This run uses the IHP SG13G2 PDK with a modified .lib file. The gates' delay, capacitance and power values were changed, so the results differ from those of the original IHP SG13G2. The other PDK files (.lef, .gds, wire RC) are unchanged.

`src/rtl/uart_pkg.sv`:
```
// Shared types and constants for the UART serial link blocks.
package uart_pkg;

    localparam int DATA_WIDTH = 8;
    localparam logic IDLE_LEVEL = 1'b1;

    typedef enum logic [2:0] {
        IDLE,
        START,
        DATA,
        STOP,
        WAIT_IDLE
    } rx_state_t;

endpackage

```
`src/rtl/uart_sync2.sv`:
```
// Two-flop synchroniser for an asynchronous level input; both flops reset to RESET_VAL.
module uart_sync2
    import uart_pkg::*;
#(
    parameter logic RESET_VAL = IDLE_LEVEL
) (
    input  logic clk,
    input  logic rst,
    input  logic d,
    output logic q
);

    logic meta;

    always_ff @(posedge clk or posedge rst) begin
        if (rst) begin
            meta <= RESET_VAL;
            q    <= RESET_VAL;
        end else begin
            meta <= d;
            q    <= meta;
        end
    end

endmodule

```
`src/rtl/uart_receiver.sv`:
```
// 8N1 UART receiver: synchronised rx, mid-bit sampling, one-cycle data_valid / frame_err strobes.
module uart_receiver
    import uart_pkg::*;
#(
    parameter int CLOCKS_PER_PULSE = 16
) (
    input  logic                  clk,
    input  logic                  rst,
    input  logic                  rx,
    output logic [DATA_WIDTH-1:0] data_out,
    output logic                  data_valid,
    output logic                  frame_err,
    output logic                  rx_busy
);

    localparam int CW = $clog2(CLOCKS_PER_PULSE);
    localparam logic [CW-1:0] HALF_M1 = CW'(CLOCKS_PER_PULSE / 2 - 1);
    localparam logic [CW-1:0] FULL_M1 = CW'(CLOCKS_PER_PULSE - 1);

    logic                  rx_s;
    rx_state_t             state;
    logic [CW-1:0]         cnt;
    logic [2:0]            bit_idx;
    logic [DATA_WIDTH-1:0] shreg;

    uart_sync2 #(
        .RESET_VAL(IDLE_LEVEL)
    ) u_sync (
        .clk(clk),
        .rst(rst),
        .d  (rx),
        .q  (rx_s)
    );

    always_ff @(posedge clk or posedge rst) begin
        if (rst) begin
            state      <= IDLE;
            cnt        <= '0;
            bit_idx    <= '0;
            shreg      <= '0;
            data_out   <= '0;
            data_valid <= 1'b0;
            frame_err  <= 1'b0;
            rx_busy    <= 1'b0;
        end else begin
            data_valid <= 1'b0;
            frame_err  <= 1'b0;
            unique case (state)
                IDLE: begin
                    if (rx_s != IDLE_LEVEL) begin
                        state   <= START;
                        cnt     <= '0;
                        rx_busy <= 1'b1;
                    end
                end
                START: begin
                    if (cnt == HALF_M1) begin
                        cnt <= '0;
                        // A line that is high again at mid-start-bit was only a glitch.
                        if (rx_s == IDLE_LEVEL) begin
                            state   <= IDLE;
                            rx_busy <= 1'b0;
                        end else begin
                            bit_idx <= '0;
                            state   <= DATA;
                        end
                    end else begin
                        cnt <= cnt + CW'(1);
                    end
                end
                DATA: begin
                    if (cnt == FULL_M1) begin
                        cnt     <= '0;
                        shreg   <= {rx_s, shreg[DATA_WIDTH-1:1]};
                        bit_idx <= bit_idx + 3'd1;
                        if (bit_idx == 3'd7) begin
                            state <= STOP;
                        end
                    end else begin
                        cnt <= cnt + CW'(1);
                    end
                end
                STOP: begin
                    if (cnt == FULL_M1) begin
                        cnt <= '0;
                        // Good stop returns to IDLE mid-stop-bit so back-to-back starts are caught.
                        if (rx_s == IDLE_LEVEL) begin
                            data_out   <= shreg;
                            data_valid <= 1'b1;
                            rx_busy    <= 1'b0;
                            state      <= IDLE;
                        end else begin
                            frame_err <= 1'b1;
                            state     <= WAIT_IDLE;
                        end
                    end else begin
                        cnt <= cnt + CW'(1);
                    end
                end
                WAIT_IDLE: begin
                    if (rx_s == IDLE_LEVEL) begin
                        state   <= IDLE;
                        rx_busy <= 1'b0;
                    end
                end
                default: begin
                    state   <= IDLE;
                    rx_busy <= 1'b0;
                end
            endcase
        end
    end

endmodule

```
`config.mk`:
```
export PLATFORM = ihp-sg13g2
export DESIGN_NAME = uart_receiver
export DESIGN_NICKNAME = d
export VERILOG_FILES = /design/src/rtl/uart_pkg.sv /design/src/rtl/uart_sync2.sv /design/src/rtl/uart_receiver.sv
export SDC_FILE = /design/constraint.sdc
export NUM_CORES = 1
export LEC_CHECK = 0
export ABC_CLOCK_PERIOD_IN_PS = 2500
export BUFFER_PORTS_ARGS = -buffer_cell sg13g2_buf_4
export CAP_MARGIN = 25
export CORE_UTILIZATION = 38
export DETAILED_ROUTE_END_ITERATION = 6
export LIB_FILES = /design/modified/sg13g2_stdcell_typ_1p20V_25C.lib
export PLACE_DENSITY = 0.59
export SETUP_SLACK_MARGIN = 0.15
export SYNTH_ARGS = -nofsm -noshare
export SYNTH_HDL_FRONTEND = slang
export SYNTH_SLANG_ARGS = --single-unit
```
`constraint.sdc`:
```
create_clock -name clk -period 2.5 [get_ports clk]
set_input_delay 0.125 -clock clk [delete_from_list [all_inputs] [get_ports clk]]
set_output_delay 0.125 -clock clk [all_outputs]
set_load 0.01 [all_outputs]
```
`ihp-sg13g2_excerpts/config.mk`:
```
# From ihp-sg13g2/config.mk (excerpt)
# A value set with ?= is a default, which the design's own settings replace.
export DONT_USE_CELLS += \
sg13g2_lgcp_1 \
sg13g2_sighold \
sg13g2_slgcp_1 \
sg13g2_dfrbp_2
export MIN_ROUTING_LAYER    ?= Metal2
export MAX_ROUTING_LAYER    ?= Metal5
```
`ihp-sg13g2_excerpts/tech.lef`:
```
# From ihp-sg13g2/lef/sg13g2_tech.lef (excerpt)
LAYER Metal1
  TYPE ROUTING ;
  DIRECTION HORIZONTAL ;
  PITCH 0.42 ;
  WIDTH 0.16 ;
END Metal1
LAYER Metal2
  TYPE ROUTING ;
  DIRECTION VERTICAL ;
  PITCH 0.48 ;
  WIDTH 0.20 ;
END Metal2
LAYER Metal3
  TYPE ROUTING ;
  DIRECTION HORIZONTAL ;
  PITCH 0.42 ;
  WIDTH 0.20 ;
END Metal3
LAYER Metal4
  TYPE ROUTING ;
  DIRECTION VERTICAL ;
  PITCH 0.48 ;
  WIDTH 0.20 ;
END Metal4
LAYER Metal5
  TYPE ROUTING ;
  DIRECTION HORIZONTAL ;
  PITCH 0.42 ;
  WIDTH 0.20 ;
END Metal5
# From ihp-sg13g2/lef/sg13g2_stdcell.lef (excerpt)
SITE CoreSite
  CLASS CORE ;
  SIZE 0.48 BY 3.78 ;
END CoreSite
```
`ihp-sg13g2_excerpts/setRC.tcl`:
```
# From ihp-sg13g2/setRC.tcl (excerpt)
# Resistance in kohm and capacitance in pF, per um of wire. Final timing uses extracted values instead.
set_layer_rc -layer Metal2 -resistance 2.53519E-03 -capacitance 1.69121E-04
set_layer_rc -layer Metal3 -resistance 1.54329E-03 -capacitance 1.82832E-04
set_layer_rc -layer Metal4 -resistance 6.31424E-04 -capacitance 1.66454E-04
set_layer_rc -layer Metal5 -resistance 6.84051E-04 -capacitance 8.57431E-05
set_wire_rc -signal -resistance 2.07259E-03 -capacitance 1.73072E-04
set_wire_rc -clock -resistance 2.48603E-03 -capacitance 1.44812E-04
```
`ihp-sg13g2_excerpts/modified/cells.lib`:
```
/* Modified .lib (not the original IHP SG13G2 values) */
/* An excerpt, not the whole library; the values are the modified ones that the flow read. It holds,
   for a selection of cell families, the type with the most instances after synthesis of run 1. Some
   cells of the worst setup path after layout of run 1 are included. Some of that path's arcs have
   their delay table, with only the index points near the path's slews and loads. Of an arc's
   conditions, only those that set its delay on the path are kept. The other tables are samples, cut
   to their first index points. Everything else is left out. */
/* /design/modified/sg13g2_stdcell_typ_1p20V_25C.lib (modified) */
library (sg13g2_stdcell_typ_1p20V_25C) {
  delay_model : table_lookup;
  capacitive_load_unit (1,pf);
  leakage_power_unit : "1pW";
  time_unit : "1ns";
  voltage_unit : "1V";
  input_threshold_pct_fall : 50;
  input_threshold_pct_rise : 50;
  nom_voltage : 1.2;
  output_threshold_pct_fall : 50;
  output_threshold_pct_rise : 50;
  slew_lower_threshold_pct_fall : 20;
  slew_lower_threshold_pct_rise : 20;
  slew_upper_threshold_pct_fall : 80;
  slew_upper_threshold_pct_rise : 80;
  power_lut_template (POWER_7x7ds1) {
    variable_1 : input_transition_time;
    variable_2 : total_output_net_capacitance;
  }
  lu_table_template (TIMING_DELAY_7x7ds1) {
    variable_1 : input_net_transition;
    variable_2 : total_output_net_capacitance;
  }
  power_lut_template (passive_POWER_7x1ds1) {
    variable_1 : input_transition_time;
  }
  cell (sg13g2_a21oi_1) {
    area : 9.072;
    cell_leakage_power : 161.413;
    pin (Y) {
      direction : "output";
      function : "!((A1*A2)+B1)";
      max_capacitance : 0.3;
      timing () {
        related_pin : "A1";
        timing_sense : negative_unate;
        timing_type : combinational;
        cell_rise (TIMING_DELAY_7x7ds1) {
          index_1 ("0.0186, 0.0966");
          index_2 ("0.001, 0.0234");
          values ( \
            "0.0511321, 0.194786", \
            "0.0791861, 0.230167" \
          );
        }
      }
    }
    pin (A1) {
      direction : "input";
      capacitance : 0.00265225;
    }
    pin (A2) {
      direction : "input";
      capacitance : 0.00268355;
    }
    pin (B1) {
      direction : "input";
      capacitance : 0.0025329;
    }
  }
  cell (sg13g2_and4_1) {
    area : 14.5152;
    cell_leakage_power : 250.65;
    pin (X) {
      direction : "output";
      function : "(A*B*C*D)";
      max_capacitance : 0.3;
      timing () {
        related_pin : "A";
        timing_sense : positive_unate;
        timing_type : combinational;
        cell_rise (TIMING_DELAY_7x7ds1) {
          index_1 ("0.0186, 0.0966, 0.174");
          index_2 ("0.001, 0.0234");
          values ( \
            "0.111507, 0.192717", \
            "0.140983, 0.222865", \
            "0.165056, 0.247837" \
          );
        }
      }
    }
    pin (A) {
      direction : "input";
      capacitance : 0.00229868;
    }
    pin (B) {
      direction : "input";
      capacitance : 0.00242092;
    }
    pin (C) {
      direction : "input";
      capacitance : 0.00241645;
    }
    pin (D) {
      direction : "input";
      capacitance : 0.00242418;
    }
  }
  cell (sg13g2_buf_1) {
    area : 7.2576;
    pin (X) {
      direction : "output";
      function : "A";
      max_capacitance : 0.3;
      timing () {
        related_pin : "A";
        timing_sense : positive_unate;
        timing_type : combinational;
        cell_rise (TIMING_DELAY_7x7ds1) {
          index_1 ("0.3294, 0.6408");
          index_2 ("0.0234, 0.039, 0.0648");
          values ( \
            "0.19865, 0.241262, 0.311441", \
            "0.244028, 0.286275, 0.356364" \
          );
        }
      }
    }
    pin (A) {
      direction : "input";
      capacitance : 0.00185598;
    }
  }
  cell (sg13g2_buf_8) {
    area : 23.5872;
    cell_leakage_power : 928.205;
    pin (X) {
      direction : "output";
      function : "A";
      max_capacitance : 2.4;
    }
    pin (A) {
      direction : "input";
      capacitance : 0.00702394;
    }
  }
  cell (sg13g2_dfrbpq_1) {
    area : 48.9888;
    cell_leakage_power : 1179.29;
    pin (Q) {
      direction : "output";
      function : "IQ";
      max_capacitance : 0.3;
      timing () {
        related_pin : "CLK";
        timing_sense : non_unate;
        timing_type : rising_edge;
        cell_rise (TIMING_DELAY_7x7ds1) {
          index_1 ("0.0186, 0.0966");
          index_2 ("0.0234, 0.039");
          values ( \
            "0.201616, 0.241034", \
            "0.236329, 0.275852" \
          );
        }
      }
    }
    pin (CLK) {
      direction : "input";
      capacitance : 0.00210496;
      internal_power () {
        rise_power (passive_POWER_7x1ds1) {
          index_1 ("0.0186, 0.0966");
          values ( \
            "0.0108259, 0.0104473" \
          );
        }
      }
    }
    pin (D) {
      direction : "input";
      capacitance : 0.00107891;
    }
    pin (RESET_B) {
      direction : "input";
      capacitance : 0.00386586;
    }
    ff (IQ,IQN) {
      clear : "RESET_B'";
      clocked_on : "CLK";
      next_state : "D";
    }
  }
  cell (sg13g2_inv_1) {
    area : 5.4432;
    cell_leakage_power : 151.208;
    pin (Y) {
      direction : "output";
      function : "!(A)";
      max_capacitance : 0.3;
      timing () {
        related_pin : "A";
        timing_sense : negative_unate;
        timing_type : combinational;
        cell_rise (TIMING_DELAY_7x7ds1) {
          index_1 ("0.0186, 0.0966, 0.174");
          index_2 ("0.001, 0.0234, 0.039");
          values ( \
            "0.0141896, 0.0585789, 0.0884145", \
            "0.027485, 0.0878915, 0.118916", \
            "0.0341269, 0.111111, 0.145754" \
          );
        }
      }
    }
    pin (A) {
      direction : "input";
      capacitance : 0.00263805;
    }
  }
  cell (sg13g2_mux2_1) {
    area : 18.144;
    cell_leakage_power : 376.899;
    pin (X) {
      direction : "output";
      function : "(!S*A0)+(S*A1)";
      max_capacitance : 0.3;
      timing () {
        related_pin : "S";
        timing_sense : negative_unate;
        timing_type : combinational;
        when : "(A0 * !A1)";
        cell_fall (TIMING_DELAY_7x7ds1) {
          index_1 ("0.0186, 0.0966, 0.174");
          index_2 ("0.001, 0.0234, 0.039");
          values ( \
            "0.171873, 0.253808, 0.298606", \
            "0.21327, 0.295116, 0.340065", \
            "0.23965, 0.32135, 0.366483" \
          );
        }
      }
      internal_power () {
        related_pin : "S";
        rise_power (POWER_7x7ds1) {
          index_1 ("0.0186, 0.0966, 0.174");
          index_2 ("0.001, 0.0234");
          values ( \
            "0.00571837, 0.00595814", \
            "0.00566082, 0.00588844", \
            "0.00564116, 0.00582418" \
          );
        }
      }
    }
    pin (A0) {
      direction : "input";
      capacitance : 0.00247469;
    }
    pin (A1) {
      direction : "input";
      capacitance : 0.0025673;
    }
    pin (S) {
      direction : "input";
      capacitance : 0.00449478;
    }
  }
  cell (sg13g2_nand3_1) {
    area : 9.072;
    cell_leakage_power : 251.092;
    pin (Y) {
      direction : "output";
      function : "!(A*B*C)";
      max_capacitance : 0.3;
    }
    pin (A) {
      direction : "input";
      capacitance : 0.00230382;
    }
    pin (B) {
      direction : "input";
      capacitance : 0.00240759;
    }
    pin (C) {
      direction : "input";
      capacitance : 0.00238334;
    }
  }
  cell (sg13g2_nand4_1) {
    area : 10.8864;
    pin (Y) {
      direction : "output";
      function : "!(A*B*C*D)";
      max_capacitance : 0.3;
      timing () {
        related_pin : "C";
        timing_sense : negative_unate;
        timing_type : combinational;
        cell_fall (TIMING_DELAY_7x7ds1) {
          index_1 ("0.0966, 0.174");
          index_2 ("0.001, 0.0234");
          values ( \
            "0.123711, 0.33878", \
            "0.14486, 0.369541" \
          );
        }
      }
    }
    pin (A) {
      direction : "input";
      capacitance : 0.00229682;
    }
    pin (B) {
      direction : "input";
      capacitance : 0.00240827;
    }
    pin (C) {
      direction : "input";
      capacitance : 0.00242326;
    }
    pin (D) {
      direction : "input";
      capacitance : 0.00239947;
    }
  }
  cell (sg13g2_nor2_1) {
    area : 7.2576;
    cell_leakage_power : 129.361;
    pin (Y) {
      direction : "output";
      function : "!(A+B)";
      max_capacitance : 0.3;
    }
    pin (A) {
      direction : "input";
      capacitance : 0.0022197;
    }
    pin (B) {
      direction : "input";
      capacitance : 0.00213091;
    }
  }
  cell (sg13g2_nor3_1) {
    area : 9.072;
    pin (Y) {
      direction : "output";
      function : "!(A+B+C)";
      max_capacitance : 0.3;
      timing () {
        related_pin : "B";
        timing_sense : negative_unate;
        timing_type : combinational;
        cell_rise (TIMING_DELAY_7x7ds1) {
          index_1 ("0.0966, 0.174");
          index_2 ("0.0234, 0.039");
          values ( \
            "0.289927, 0.422945", \
            "0.315379, 0.448476" \
          );
        }
      }
    }
    pin (A) {
      direction : "input";
      capacitance : 0.00219802;
    }
    pin (B) {
      direction : "input";
      capacitance : 0.00220625;
    }
    pin (C) {
      direction : "input";
      capacitance : 0.00211609;
    }
  }
  cell (sg13g2_o21ai_1) {
    area : 9.072;
    cell_leakage_power : 369.789;
    pin (Y) {
      direction : "output";
      function : "!((A1+A2)*B1)";
      max_capacitance : 0.3;
      timing () {
        related_pin : "A1";
        timing_sense : negative_unate;
        timing_type : combinational;
        cell_rise (TIMING_DELAY_7x7ds1) {
          index_1 ("0.0186, 0.0966");
          index_2 ("0.001, 0.0234, 0.039");
          values ( \
            "0.0775361, 0.259407, 0.383941", \
            "0.110604, 0.296997, 0.42186" \
          );
        }
      }
      internal_power () {
        related_pin : "B1";
        rise_power (POWER_7x7ds1) {
          index_1 ("0.0186, 0.0966, 0.174");
          index_2 ("0.001, 0.0234");
          values ( \
            "0.000966638, 0.00125977", \
            "0.000879099, 0.00112505", \
            "0.000963732, 0.00104248" \
          );
        }
      }
    }
    pin (A1) {
      direction : "input";
      capacitance : 0.00293325;
    }
    pin (A2) {
      direction : "input";
      capacitance : 0.00290632;
    }
    pin (B1) {
      direction : "input";
      capacitance : 0.00279238;
    }
  }
  cell (sg13g2_or2_2) {
    area : 10.8864;
    cell_leakage_power : 235.367;
    pin (X) {
      direction : "output";
      function : "(A+B)";
      max_capacitance : 0.6;
      timing () {
        related_pin : "A";
        timing_sense : positive_unate;
        timing_type : combinational;
        cell_rise (TIMING_DELAY_7x7ds1) {
          index_1 ("0.0186, 0.0966, 0.174");
          index_2 ("0.001, 0.0468, 0.078");
          values ( \
            "0.0659116, 0.136805, 0.180023", \
            "0.107041, 0.178695, 0.221896", \
            "0.135137, 0.208913, 0.252042" \
          );
        }
      }
    }
    pin (A) {
      direction : "input";
      capacitance : 0.00218592;
    }
    pin (B) {
      direction : "input";
      capacitance : 0.00203243;
    }
  }
  cell (sg13g2_xnor2_1) {
    area : 14.5152;
    cell_leakage_power : 529.766;
    pin (Y) {
      direction : "output";
      function : "!(A^B)";
      max_capacitance : 0.3;
      timing () {
        related_pin : "A";
        timing_sense : non_unate;
        timing_type : combinational;
        cell_rise (TIMING_DELAY_7x7ds1) {
          index_1 ("0.0186, 0.0966, 0.174");
          index_2 ("0.001, 0.0234, 0.039");
          values ( \
            "0.0391652, 0.134219, 0.19897", \
            "0.0589952, 0.15738, 0.222393", \
            "0.071314, 0.177384, 0.242959" \
          );
        }
      }
    }
    pin (A) {
      direction : "input";
      capacitance : 0.00365416;
    }
    pin (B) {
      direction : "input";
      capacitance : 0.0033074;
    }
  }
}
```
# results with the modified .lib
* The excerpt's cells in the synthesized netlist of run 1 *
cells by type
  cell              count  total area (um^2)
  dfrbpq_1          31     1518.7
  mux2_1            15     272.2
  o21ai_1           9      81.6
  nor2_1            8      58.1
  a21oi_1           7      63.5
  inv_1             7      38.1
  nand3_1           5      45.4
  nand4_1           4      43.5
  buf_8             3      70.8
  nor3_1            3      27.2
  or2_2             2      21.8
  and4_1            1      14.5
  xnor2_1           1      14.5
  other types (15)  27     306.6
  total             123    2576.4

* Worst setup path after layout of run 1, arc by arc *
Loads are pin plus wire capacitance. Wire resistance can move a delay away from a plain table lookup.

start of the path
  path kind = register to register
  launch clock arrival = 0.1990 ns

arcs
  cell      pins      edge in and out  input wire delay (ns)  input transition (ns)  output load (pF)  cell delay (ns)  arrival at the output (ns)
  dfrbpq_1  CLK to Q  rise to rise     0.0000                 0.0316                 0.0256            0.2128           0.4118
  nand4_1   C to Y    rise to fall     0.0003                 0.0999                 0.0079            0.1914           0.6035
  nor3_1    B to Y    fall to rise     0.0001                 0.1464                 0.0289            0.3532           0.9567
  buf_1     A to X    rise to rise     0.0006                 0.3739                 0.0312            0.2264           1.1838
  mux2_1    S to X    rise to fall     0.0003                 0.1322                 0.0042            0.2372           1.4212

at the end point
  data arrival time = 1.4212 ns
  data required time = 2.5902 ns
  slack = 1.1689 ns

# results with the modified .lib
==> results of run 1 <==
## cell usage after synthesis, drive strengths merged, types with 4 or more instances
| library cell | instances |
|---|---|
| a21oi | 7 |
| buf | 6 |
| dfrbpq | 31 |
| inv | 7 |
| mux2 | 15 |
| nand2 | 4 |
| nand2b | 4 |
| nand3 | 5 |
| nand4 | 4 |
| nor2 | 8 |
| o21ai | 9 |
## sequential cells by signal, indices dropped and copies added (netlist names)
name / cells
frame_err: 1
u_sync.meta: 1
bit_idx: 3
rx_busy: 1
shreg: 8
data_out: 8
u_sync.q: 1
data_valid: 1
cnt: 4
state: 3
## routing by layer
metal	up-vias	part of all wire	GRT usage
Metal1	513	-	-
Metal2	454	0.55	0.106
Metal3	6	0.44	0.0666
Metal4	0	0.0063	0
Metal5	-	0	0
## power groups by stage
stage / logic [mW] / registers, mW / clock network [mW]
3_3_place_gp: 0.175 / 0.795 / 0
5_1_grt: 0.207 / 0.799 / 0.229
6_report: 0.179 / 0.792 / 0.201
2_1_floorplan: 0.163 / 0.783 / 0
3_5_place_dp: 0.176 / 0.798 / 0
4_1_cts: 0.179 / 0.791 / 0.207
## per-stage QoR
stage / hold WS (ns) / total power [mW] / std cells / setup WS [ns] / area, um^2
3_3_place_gp: 0.167 / 0.970 / 139 / 1.20 / 2720
5_1_grt: 0.00243 / 1.24 / 149 / 1.05 / 2860
3_5_place_dp: 0.169 / 0.975 / 139 / 1.14 / 2720
2_1_floorplan: 0.166 / 0.947 / 123 / 1.56 / 2580
4_1_cts: 0.0169 / 1.18 / 149 / 1.14 / 2860
6_report: 0.0232 / 1.17 / 149 / 1.17 / 2860
## final cells by class
cell class | count | area, um^2
fillers | 382 | 3650
clock buffers | 10 | 140
inverters | 7 | 38.1
repair buffers | 22 | 254
flip-flops and latches | 31 | 1520
multi-input cells | 79 | 911
## how the worst min path moves through the flow
stage	from	to	cells after the start
4_1_cts	rx	u_sync.meta	2
2_1_floorplan	u_sync.meta	u_sync.q	0
3_5_place_dp	u_sync.meta	u_sync.q	0
5_1_grt	rx	u_sync.meta	2
3_3_place_gp	u_sync.meta	u_sync.q	0
6_report	rx	u_sync.meta	2
## worst reg2reg max path, delay by kind of cell, from the launching register on
kind | cells | stage delay (ns)
buffers and inverters | 1 | 0.23
flip-flops | 1 | 0.21
multiplexers | 1 | 0.24
AND/OR/NAND/NOR | 2 | 0.54
## cells by family (layout without fill, tap and decap cells)
kind of cell	count (synthesis)	count (layout)
multiplexers	15	15
AND/OR/NAND/NOR	41	41
flip-flops	31	31
AO/OA/AOI/OAI	22	22
buffers and inverters	13	39
XOR/XNOR	1	1
==> metrics.md, run 1 <==
| Metric | Value |
|---|---|
| IO buf count | `13` |
| Crit Reg-Reg Startpoint | `cnt[1]` |
| Internal Power | `~930 uW` |
| Top post-synthesis cells by area | `dfrbpq_1 (59%), mux2_1 (11%), o21ai_1 (3.2%), buf_8 (2.7%), a21oi_1 (2.5%)` |
| CTS tree | `done` |
| Reg2reg path depth | `4` |
| Mux cell area share after synthesis | `0.106` |
| Peak supply drop | `approximately 0.004 V` |
| Clk slew on worst S/H paths | `~0.04 ns` |
| Post-Synthesis Cells | `around 120` |
| Power Density | `410 nW/um^2` |
| Clock latency on the worst-skew pair | `about 0.20 ns` |
| Commonest non-fill, non-tap cell in the layout | `dfrbpq_1` |
| Top cell type's share of synthesized area | `0.589` |
| Layout cell share with drive strength beyond 1 | `0.181` |
| Critical path destination | `shreg[6]` |
| Sw power | `about 250 uW` |
| Clock power frac | `0.172` |
| Max clock buf depth | `2` |
| Std cell rows | `21` |
| CTS resizes | `0` |
| Crit path from | `cnt[1]` |
| Fin. Hold Viols | `0` |
| Core area | `between 6000 and 7000 um^2` |
| Xor/xnor share of the synthesized area | `0.00563` |
| Setup slack, reg-to-reg | `1.17 ns` |
| Tcrit/Tclk final | `0.532` |
| First drt pass iteration count | `4` |
| Required time worst endpoint | `~2.6 ns` |
| Setup TNS | `0 ns` |
| Average via count per standard cell | `roughly 6.5` |
| Largest family of logic cells by synthesized area | `simple AND/OR/NAND/NOR gates` |
| Vias in the first global route | `about 1.0k` |
| Die area | `roughly 14000 um^2` |
| Hold Buf Count CTS | `0` |
| CP cell instances | `nand4_1 -> nor3_1 -> buf_1 -> mux2_1` |
| Reg-to-reg critical path endpoint | `shreg[6]` |
| Total wire length | `3.67 mm` |
| Fraction of power spent switching nets | `0.210` |
| Setup violators final | `0` |
| Metal3 WL post-DR | `between 1.5 and 2 mm` |
| Synth Register Bits | `31` |
| Starting Density | `0.395` |
| Period minus WS final | `between 1 and 1.5 ns` |
| Final Max Slew Viols | `0` |
| Global placer's final weighted congestion | `roughly 0.45` |
| RSZ-0062 raised after global routing | `false` |
| Synth area leader | `dfrbpq_1` |
| Hold Path Class | `primary input to register` |
| Max FO, Critical Path | `7` |
| CTS Buf Count | `9` |
| Number of antenna cells inserted | `0` |
| CTS root buf | `buf_4` |
| GR Overflow Total | `0` |
| Die W | `approximately 120 um` |
| Clock Skew | `between 0.003 and 0.004 ns` |
| Pleak | `between 400 and 500 nW` |
| YS warnings | `1` |
| Post-Syn Nets | `126` |
| Worst slew margin | `0.811` |
| Ports | `14` |
| Simple-Gate Fraction of Synth Area | `0.156` |
| Top Family by Delay on Critical Path | `simple AND/OR/NAND/NOR gates` |
| DRC Markers | `0` |
| Maximum clock frequency | `~750 MHz` |
| CP max-delay cell | `nor3_1` |
| Core Util, Final | `0.439` |
| Cell Area, Synth | `approximately 2600 um^2` |
| Max Cap Viol | `0` |
| Post-synthesis compound-gate area fraction | `0.0866` |
| Worst-Margin Slew | `0.474 ns` |
| Critical path class | `register to register` |
| Post-synth cell types | `28` |
| Status | `finished, final reports clean` |
| Reg power frac | `0.675` |
| Final HPWL DP | `2.70 mm` |
| CP Data Arrival Time | `between 1 and 1.5 ns` |
| Post-synthesis sequential area ratio | `0.589` |
| Number of cells on the critical path | `4` |
| CP Capture Type | `register` |
| Via count | `~1000` |
| Post-route ant nets | `0` |
| WL Metal2 | `2.02 mm` |
| Post-Syn Area per Cell | `approximately 21 um^2` |
| Top_reg_cell synth | `dfrbpq_1` |
| Max incr delay on CP | `~0.35 ns` |
| Commonest cells after routing, fill and taps aside | `dfrbpq_1 (31), buf_4 (22), mux2_1 (15), o21ai_1 (9), buf_1 (9)` |
| Max-fanout violation count | `0` |
| Post-CTS setup buffers | `0` |
| CTS Sinks | `31` |
| Tap Cells | `0` |
| Crit path launch type | `register` |
| Detailed Route Iter0 Violations | `49` |
| Crit path buf inv count | `1` |
| Initial antenna violation count | `0` |
| Area Overhead vs Synth | `11.1%` |
| Total GRT Usage | `0.0419` |
| First-pass GRT wire length | `just over 6 mm` |
| Comb pwr share | `0.153` |
| H-tree Lvls | `3` |
| Largest net degree at the start of global routing | `9` |
| Chip height | `about 120 um` |
| Total Nets Final | `roughly 150` |
| WL/cell | `approximately 25 um` |
| Metal4 WL | `about 23 um` |
No activity file was read; power rests on OpenSTA's default activity.
==> run 2: changes to the inputs <==
--- a/config.mk
+++ b/config.mk
@@ -5,7 +5,8 @@
 export SDC_FILE = /design/constraint.sdc
 export NUM_CORES = 1
 export LEC_CHECK = 0
-export ABC_CLOCK_PERIOD_IN_PS = 2500
+export ABC_AREA = 1
+export ABC_CLOCK_PERIOD_IN_PS = 1350
 export BUFFER_PORTS_ARGS = -buffer_cell sg13g2_buf_4
 export CAP_MARGIN = 25
 export CORE_UTILIZATION = 38
==> constraint.sdc (replaced) <==
create_clock -name clk -period 1.35 [get_ports clk]
set_input_delay 0.0675 -clock clk [delete_from_list [all_inputs] [get_ports clk]]
set_output_delay 0.0675 -clock clk [all_outputs]
set_load 0.01 [all_outputs]
# results with the modified .lib
==> run 2 against run 1 <==
Net effect: total power rose by 110%; clock-buffer cell count unchanged; clock power is 85% higher; die area rose by 1.2%.
==> metrics.md, run 2 <==
| Metric | Value |
|---|---|
| Post-synth cell types | `20 (was 28)` |
| CTS Sinks | `31 (unchanged)` |
| Tap Cells | `0 (unchanged)` |
| Hold Path Class | `primary input to async pin (was primary input to register)` |
| Starting Density | `0.400 (was 0.395)` |
| Synth area leader | `dfrbpq_1 (unchanged)` |
| Post-Synthesis Cells | `165 (was 123)` |
| Max FO, Critical Path | `8 (was 7)` |
| YS warnings | `1 (unchanged)` |
| Crit Reg-Reg Startpoint | `cnt[0] (was cnt[1])` |
| Largest regs | `data_out (8), shreg (8), cnt (4) (unchanged)` |
| Std cell rows | `21 (unchanged)` |
| Total GRT Usage | `0.0441 (was 0.0419)` |
| Setup TNS | `0 ns (unchanged)` |
| Top cell type's share of synthesized area | `0.580 (was 0.589)` |
| Total wire length | `3.75 mm (was 3.67 mm)` |
| Metal3 WL post-DR | `1.54 mm (was 1.63 mm)` |
| Average via count per standard cell | `5.52 (was 6.53)` |
| Die W | `118 um (was 117 um)` |
| Post-synthesis sequential area ratio | `0.580 (was 0.589)` |
| Global placer's final weighted congestion | `0.451 (about the same)` |
| Most common cell in the netlist | `inv_1 (was dfrbpq_1)` |
| Maximum clock frequency | `1020 MHz (was 751 MHz)` |
| Post-route ant nets | `0 (unchanged)` |
| Via count | `1077 (was 973)` |
| CTS root buf | `buf_4 (unchanged)` |
| Clock Skew | `0.00337 ns (was 0.00365 ns)` |
| Critical path class | `register to register (unchanged)` |
| Required time worst endpoint | `1.43 ns (was 2.59 ns)` |
| WL Metal2 | `2.16 mm (was 2.02 mm)` |
| CTS Buf Count | `9 (unchanged)` |
| Area Overhead vs Synth | `12.5% (was 11.1%)` |
| First-pass GRT wire length | `6.59 mm (was 6.23 mm)` |
| Post-Syn Nets | `168 (was 126)` |
| Max clock buf depth | `2 (unchanged)` |
| Worst-Margin Slew | `0.178 ns (was 0.474 ns)` |
| CP Data Arrival Time | `1.06 ns (was 1.42 ns)` |
| Max Cap Viol | `0 (unchanged)` |
| Final HPWL DP | `2.84 mm (was 2.70 mm)` |
| Metal4 WL | `51 um (was 23 um)` |
| H-tree Lvls | `3 (unchanged)` |
| Max-fanout violation count | `0 (unchanged)` |
| GR Overflow Total | `0 (unchanged)` |
| Number of antenna cells inserted | `0 (unchanged)` |
| Detailed Route Iter0 Violations | `61 (was 49)` |
| RSZ-0062 raised after global routing | `false (unchanged)` |
| Chip height | `118 um (was 117 um)` |
| Placed insts | `184 (was 139)` |
| Period minus WS final | `0.982 ns (was 1.33 ns)` |
| Peak supply drop | `0.00327 V (was 0.00390 V)` |
| Top post-synthesis cells by area | `dfrbpq_1 (58%), nor2_1 (8.3%), inv_1 (6.9%), nand2_1 (5.5%), a21oi_1 (4.2%) (was dfrbpq_1 (59%), mux2_1 (11%), o21ai_1 (3.2%), buf_8 (2.7%), a21oi_1 (2.5%))` |
| CTS tree | `done (unchanged)` |
| First drt pass iteration count | `4 (unchanged)` |
| Tcrit/Tclk final | `0.727 (was 0.532)` |
| Synth Register Bits | `31 (unchanged)` |
| DRC Markers | `0 (unchanged)` |
| Commonest non-fill, non-tap cell in the layout | `inv_1 (was dfrbpq_1)` |
| Fin cells | `195 (was 149)` |
| CP Capture Type | `register (unchanged)` |
| Commonest cells after routing, fill and taps aside | `inv_1 (33), dfrbpq_1 (31), nor2_1 (30), buf_4 (22), nand2_1 (20) (was dfrbpq_1 (31), buf_4 (22), mux2_1 (15), o21ai_1 (9), buf_1 (9))` |
| Status | `finished, final reports clean (unchanged)` |
| Clock latency on the worst-skew pair | `0.21 ns (was 0.20 ns)` |
| Reg-to-reg critical path endpoint | `data_out[2] (was shreg[6])` |
| Fill count | `406 (was 382)` |
| Top_reg_cell synth | `dfrbpq_1 (unchanged)` |
| IO buf count | `13 (unchanged)` |
| Power Density | `817 nW/um^2 (was 410 nW/um^2)` |
| Cell Area, Synth | `2620 um^2 (was 2580 um^2)` |
| Largest net degree at the start of global routing | `9 (unchanged)` |
| Crit path launch type | `register (unchanged)` |
| Setup slack, reg-to-reg | `0.37 ns (was 1.17 ns)` |
| Ports | `14 (unchanged)` |
| Vias in the first global route | `1170 (was 1042)` |
| Final Max Slew Viols | `0 (unchanged)` |
| CTS resizes | `0 (unchanged)` |
| Layout cell share with drive strength beyond 1 | `0.149 (was 0.181)` |
| Setup violators final | `0 (unchanged)` |
| Fin. Hold Viols | `0 (unchanged)` |
| Pleak | `424 nW (was 434 nW)` |
| Clk slew on worst S/H paths | `0.03 ns (was 0.04 ns)` |
| Total Nets Final | `199 (was 153)` |
| Worst slew margin | `0.929 (was 0.811)` |
| Die area | `13900 um^2 (was 13800 um^2)` |
| Total power | `2.41 mW (was 1.17 mW)` |
| Commonest cells in the netlist | `inv_1 (33), dfrbpq_1 (31), nor2_1 (30) (was dfrbpq_1 (31), mux2_1 (15), o21ai_1 (9))` |
| WL/cell | `19.2 um (was 24.6 um)` |
| Core area | `6550 um^2 (was 6520 um^2)` |
| Initial antenna violation count | `0 (unchanged)` |
| Reg2reg path depth | `5 (was 4)` |
| Post-Syn Area per Cell | `15.9 um^2 (was 20.9 um^2)` |
-- run 2: final cells by class --
cell class                 count  area, um^2  area share
clock buffer                  10         140      0.0474
inverter                      33         180      0.0609
multi-input combinational     98         838       0.284
sequential                    31        1520       0.515
timing repair buffer          23         272      0.0923
-- run 2: where the power goes --
group	internal, mW	switching (mW)
Sequential	1.51	0.0754
Combinational	0.157	0.298
Clock	0.190	0.181
Total	1.85	0.555
-- run 2: stage by stage --
step                utilization  setup WS [ns]  cell area (um^2)  hold WS (ns)
floorplan                     -          0.536              2620         0.109
global placement          0.426          0.405              2790         0.169
detailed placement        0.426          0.360              2790         0.166
CTS                       0.450          0.344              2950         0.112
global route              0.450          0.233              2950         0.106
finish                    0.450          0.368              2950         0.117
-- run 2: timing repair --
| action | 4_1_cts | 5_1_grt |
|---|---|---|
| setup buffers | 0 | 0 |
| hold buffers | 1 | 0 |
| hold endpoints to repair | 1 | 0 |
-- run 2: worst max-delay path by stage --
| stage | slack (ns) | cells past startpoint | startpoint | to |
|---|---|---|---|---|
| final | 0.37 | 5 | cnt[0] | data_out[2] |
| after global routing | 0.23 | 5 | cnt[1] | data_out[0] |
| after CTS | 0.34 | 5 | cnt[0] | data_out[2] |
| after detailed placement | 0.36 | 5 | cnt[0] | data_out[2] |
| after global placement | 0.40 | 5 | cnt[0] | data_out[2] |
| after floorplan | 0.54 | 7 | cnt[0] | data_out[7] |
-- run 2: routing by layer --
layer	global-route usage	part of all wire	vias up
Metal1	-	-	597
Metal2	0.114	0.58	468
Metal3	0.0676	0.41	12
Metal4	0	0.014	0
Metal5	0	0	-
-- run 2: cells by family after synthesis --
family                 after synthesis  share of synthesized area
AO/OA/AOI/OAI                       24                     0.0838
flip-flops                          31                      0.580
buffers and inverters               36                      0.100
AND/OR/NAND/NOR                     73                      0.231
XOR/XNOR                             1                    0.00554
-- run 2: worst max-delay path, cell delays in order (launching register included) --
cell,delay [ns]
dfrbpq_1,0.19
nand2_2,0.08
nor3_2,0.13
nand3b_1,0.18
buf_1,0.16
o21ai_1,0.12
==> run 3: changes to the inputs <==
--- a/config.mk
+++ b/config.mk
@@ -6,13 +6,13 @@
 export NUM_CORES = 1
 export LEC_CHECK = 0
 export ABC_AREA = 1
-export ABC_CLOCK_PERIOD_IN_PS = 1350
+export ABC_CLOCK_PERIOD_IN_PS = 900
 export BUFFER_PORTS_ARGS = -buffer_cell sg13g2_buf_4
 export CAP_MARGIN = 25
 export CORE_UTILIZATION = 38
 export DETAILED_ROUTE_END_ITERATION = 6
 export LIB_FILES = /design/modified/sg13g2_stdcell_typ_1p20V_25C.lib
-export PLACE_DENSITY = 0.59
+export PLACE_DENSITY = 0.61
 export SETUP_SLACK_MARGIN = 0.15
 export SYNTH_ARGS = -nofsm -noshare
 export SYNTH_HDL_FRONTEND = slang
==> constraint.sdc (replaced) <==
create_clock -name clk -period 0.9 [get_ports clk]
set_input_delay 0.045 -clock clk [delete_from_list [all_inputs] [get_ports clk]]
set_output_delay 0.045 -clock clk [all_outputs]
set_load 0.01 [all_outputs]
# results with the modified .lib
==> run 3 against run 2 <==
Net effect: the run now ends with setup timing unresolved; global-route usage about the same; fmax is 7.3% higher; final area grew 14%; critical endpoint is now state[1].
==> metrics.md, run 3 (synthesis gave the netlist of run 2 again) <==
| Metric | Value |
|---|---|
| Maximum clock frequency | `1090 MHz (was 1020 MHz)` |
| Worst-Margin Slew | `0.208 ns (was 0.178 ns)` |
| Status | `finished, violations left (was finished, final reports clean)` |
| Power Density | `1170 nW/um^2 (was 817 nW/um^2)` |
| Required time worst endpoint | `1.00 ns (was 1.43 ns)` |
| Max Cap Viol | `0 (unchanged)` |
| Critical path class | `register to register (unchanged)` |
| Comb pwr share | `0.233 (was 0.189)` |
| Vias in the first global route | `1210 (was 1170)` |
| Total GRT Usage | `0.0438 (was 0.0441)` |
| Metal3 WL post-DR | `1.66 mm (was 1.54 mm)` |
| Clock Skew | `0.00649 ns (was 0.00337 ns)` |
| Starting Density | `0.400 (unchanged)` |
| Post-route ant nets | `0 (unchanged)` |
| First drt pass iteration count | `5 (was 4)` |
| Detailed Route Iter0 Violations | `47 (was 61)` |
| Worst slew margin | `0.917 (was 0.929)` |
| CTS Buf Count | `9 (unchanged)` |
| Final Max Slew Viols | `0 (unchanged)` |
| Average via count per standard cell | `5.17 (was 5.52)` |
| CTS root buf | `buf_4 (unchanged)` |
| H-tree Lvls | `3 (unchanged)` |
| Internal Power | `2.96 mW (was 1.85 mW)` |
| Chip height | `118 um (unchanged)` |
| Final hold slack | `0.0847 ns (was 0.117 ns)` |
| Layout cell share with drive strength beyond 1 | `0.306 (was 0.149)` |
| Fraction of power spent switching nets | `0.242 (was 0.230)` |
| Failing checks | `setup timing` |
| IO buf count | `13 (unchanged)` |
| Pre-CTS WS | `-0.0212 ns (was 0.360 ns)` |
| Commonest cells after routing, fill and taps aside | `inv_1 (32), dfrbpq_1 (28), buf_4 (23), nor2_1 (21), buf_1 (21) (was inv_1 (33), dfrbpq_1 (31), nor2_1 (30), buf_4 (22), nand2_1 (20))` |
| Largest net degree at the start of global routing | `9 (unchanged)` |
| CTS Sinks | `31 (unchanged)` |
| RSZ-0062 raised after global routing | `true (was false)` |
| Hold Path Class | `primary input to async pin (unchanged)` |
| Post-route worst setup slack | `-0.0153 ns (was 0.368 ns)` |
| Clk slew on worst S/H paths | `0.04 ns (was 0.03 ns)` |
| Tcrit/Tclk final | `1.02 (was 0.727)` |
| Final HPWL DP | `3.03 mm (was 2.84 mm)` |
| Total wire length | `4.09 mm (was 3.75 mm)` |
| Total Nets Final | `217 (was 199)` |
| CP Capture Type | `register (unchanged)` |
| Reg power frac | `0.607 (was 0.657)` |
| Sw power | `947 uW (was 555 uW)` |
| Via count | `1133 (was 1077)` |
| Largest regs | `data_out (8), shreg (8), cnt (4) (unchanged)` |
| Number of antenna cells inserted | `0 (unchanged)` |
| Global placer's final weighted congestion | `0.456 (was 0.451)` |
| Die area | `13900 um^2 (unchanged)` |
| Area Overhead vs Synth | `28.0% (was 12.5%)` |
| Peak supply drop | `0.00501 V (was 0.00327 V)` |
| WL Metal2 | `2.40 mm (was 2.16 mm)` |
| Setup violators final | `4 (was 0)` |
| Max-fanout violation count | `0 (unchanged)` |
| Max FO, Critical Path | `5 (was 8)` |
| Die W | `118 um (unchanged)` |
| Core area | `6550 um^2 (unchanged)` |
| DRC Markers | `0 (unchanged)` |
| GR Overflow Total | `0 (unchanged)` |
| Fin. Hold Viols | `0 (unchanged)` |
| Ports | `14 (unchanged)` |
| Period minus WS final | `0.915 ns (was 0.982 ns)` |
| Clock latency on the worst-skew pair | `0.20 ns (was 0.21 ns)` |
| Clock power frac | `0.161 (was 0.154)` |
| Pleak | `391 nW (was 424 nW)` |
| Max clock buf depth | `2 (unchanged)` |
| Std cell rows | `21 (unchanged)` |
| CTS tree | `done (unchanged)` |
| Tap Cells | `0 (unchanged)` |
| First-pass GRT wire length | `6.75 mm (was 6.59 mm)` |
| Metal4 WL | `30 um (was 51 um)` |
| CP Data Arrival Time | `1.01 ns (was 1.06 ns)` |
| Initial antenna violation count | `0 (unchanged)` |
| Crit path launch type | `register (unchanged)` |
| Commonest non-fill, non-tap cell in the layout | `inv_1 (unchanged)` |
| WL/cell | `18.7 um (was 19.2 um)` |
-- run 3: cell types whose count changed in the layout (fill, tap and decap cells not counted), sizes merged --
cell and delta:
buf +24
-- run 3: final cells by class --
type	instances	area, um^2
fillers	381	3200
multi-input cells	98	934
flip-flops and latches	31	1520
clock buffers	16	183
inverters	33	181
repair buffers	41	530
-- run 3: power groups by stage --
| stage | combinational [mW] | clock (mW) | sequential, mW |
|---|---|---|---|
| after CTS | 0.847 | 0.645 | 2.36 |
| after floorplan | 0.497 | 0 | 2.38 |
| after detailed placement | 0.745 | 0 | 2.39 |
| after global placement | 0.713 | 0 | 2.38 |
| final | 0.910 | 0.628 | 2.37 |
| after global routing | 1.05 | 0.714 | 2.39 |
-- run 3: repair_timing --
| item | CTS | global route |
|---|---|---|
| pin swaps | 9 | 9 |
| setup endpoints to repair | 24 | 27 |
| endpoints found under the hold margin | 1 | 0 |
| hold buffers | 1 | 0 |
| resized for setup | 21 | 21 |
| setup buffers | 4 | 3 |
-- run 3: path summary, 6_finish.rpt --
| check | start | endpoint | slack (ns) | depth (start not counted) |
|---|---|---|---|---|
| worst max-delay path | cnt[0] | state[1] | -0.02 | 9 |
| worst min-delay path | rst | state[0] | 0.08 | 2 |
| worst max register to register | cnt[0] | state[1] | -0.02 | 9 |
| worst min register to register | u_sync.meta | u_sync.q | 0.18 | 0 |
| max in group asynchronous | rst | cnt[2] | 0.54 | 3 |
| min in group clk | u_sync.meta | u_sync.q | 0.18 | 0 |
-- run 3: metrics by stage --
stage / util / instance area (um^2) / cells / setup TNS [ns] / total power [mW]
floorplan: - / 2630 / 165 / 0 / 2.88
global placement: 0.440 / 2880 / 195 / 0 / 3.09
detailed placement: 0.440 / 2880 / 195 / -0.0888 / 3.13
CTS: 0.490 / 3210 / 216 / -0.00703 / 3.85
global route: 0.512 / 3350 / 219 / -1.00 / 4.16
finish: 0.512 / 3350 / 219 / -0.0302 / 3.91
-- run 3: per-layer routing --
| metal | track usage | share of wire |
|---|---|---|
| Metal5 | 0 | 0 |
| Metal2 | 0.114 | 0.59 |
| Metal4 | 0 | 0.0073 |
| Metal3 | 0.0668 | 0.41 |
-- run 3: critical path, cell delays in order, from the launching register on --
cell and delay (ns):
dfrbpq_2 0.18, nand2_2 0.07, nor3_2 0.11, buf_1 0.09, nor2_1 0.03, nor2b_1 0.07
nand2_2 0.11, nor2_2 0.07, nor2b_1 0.04, nor2_1 0.04
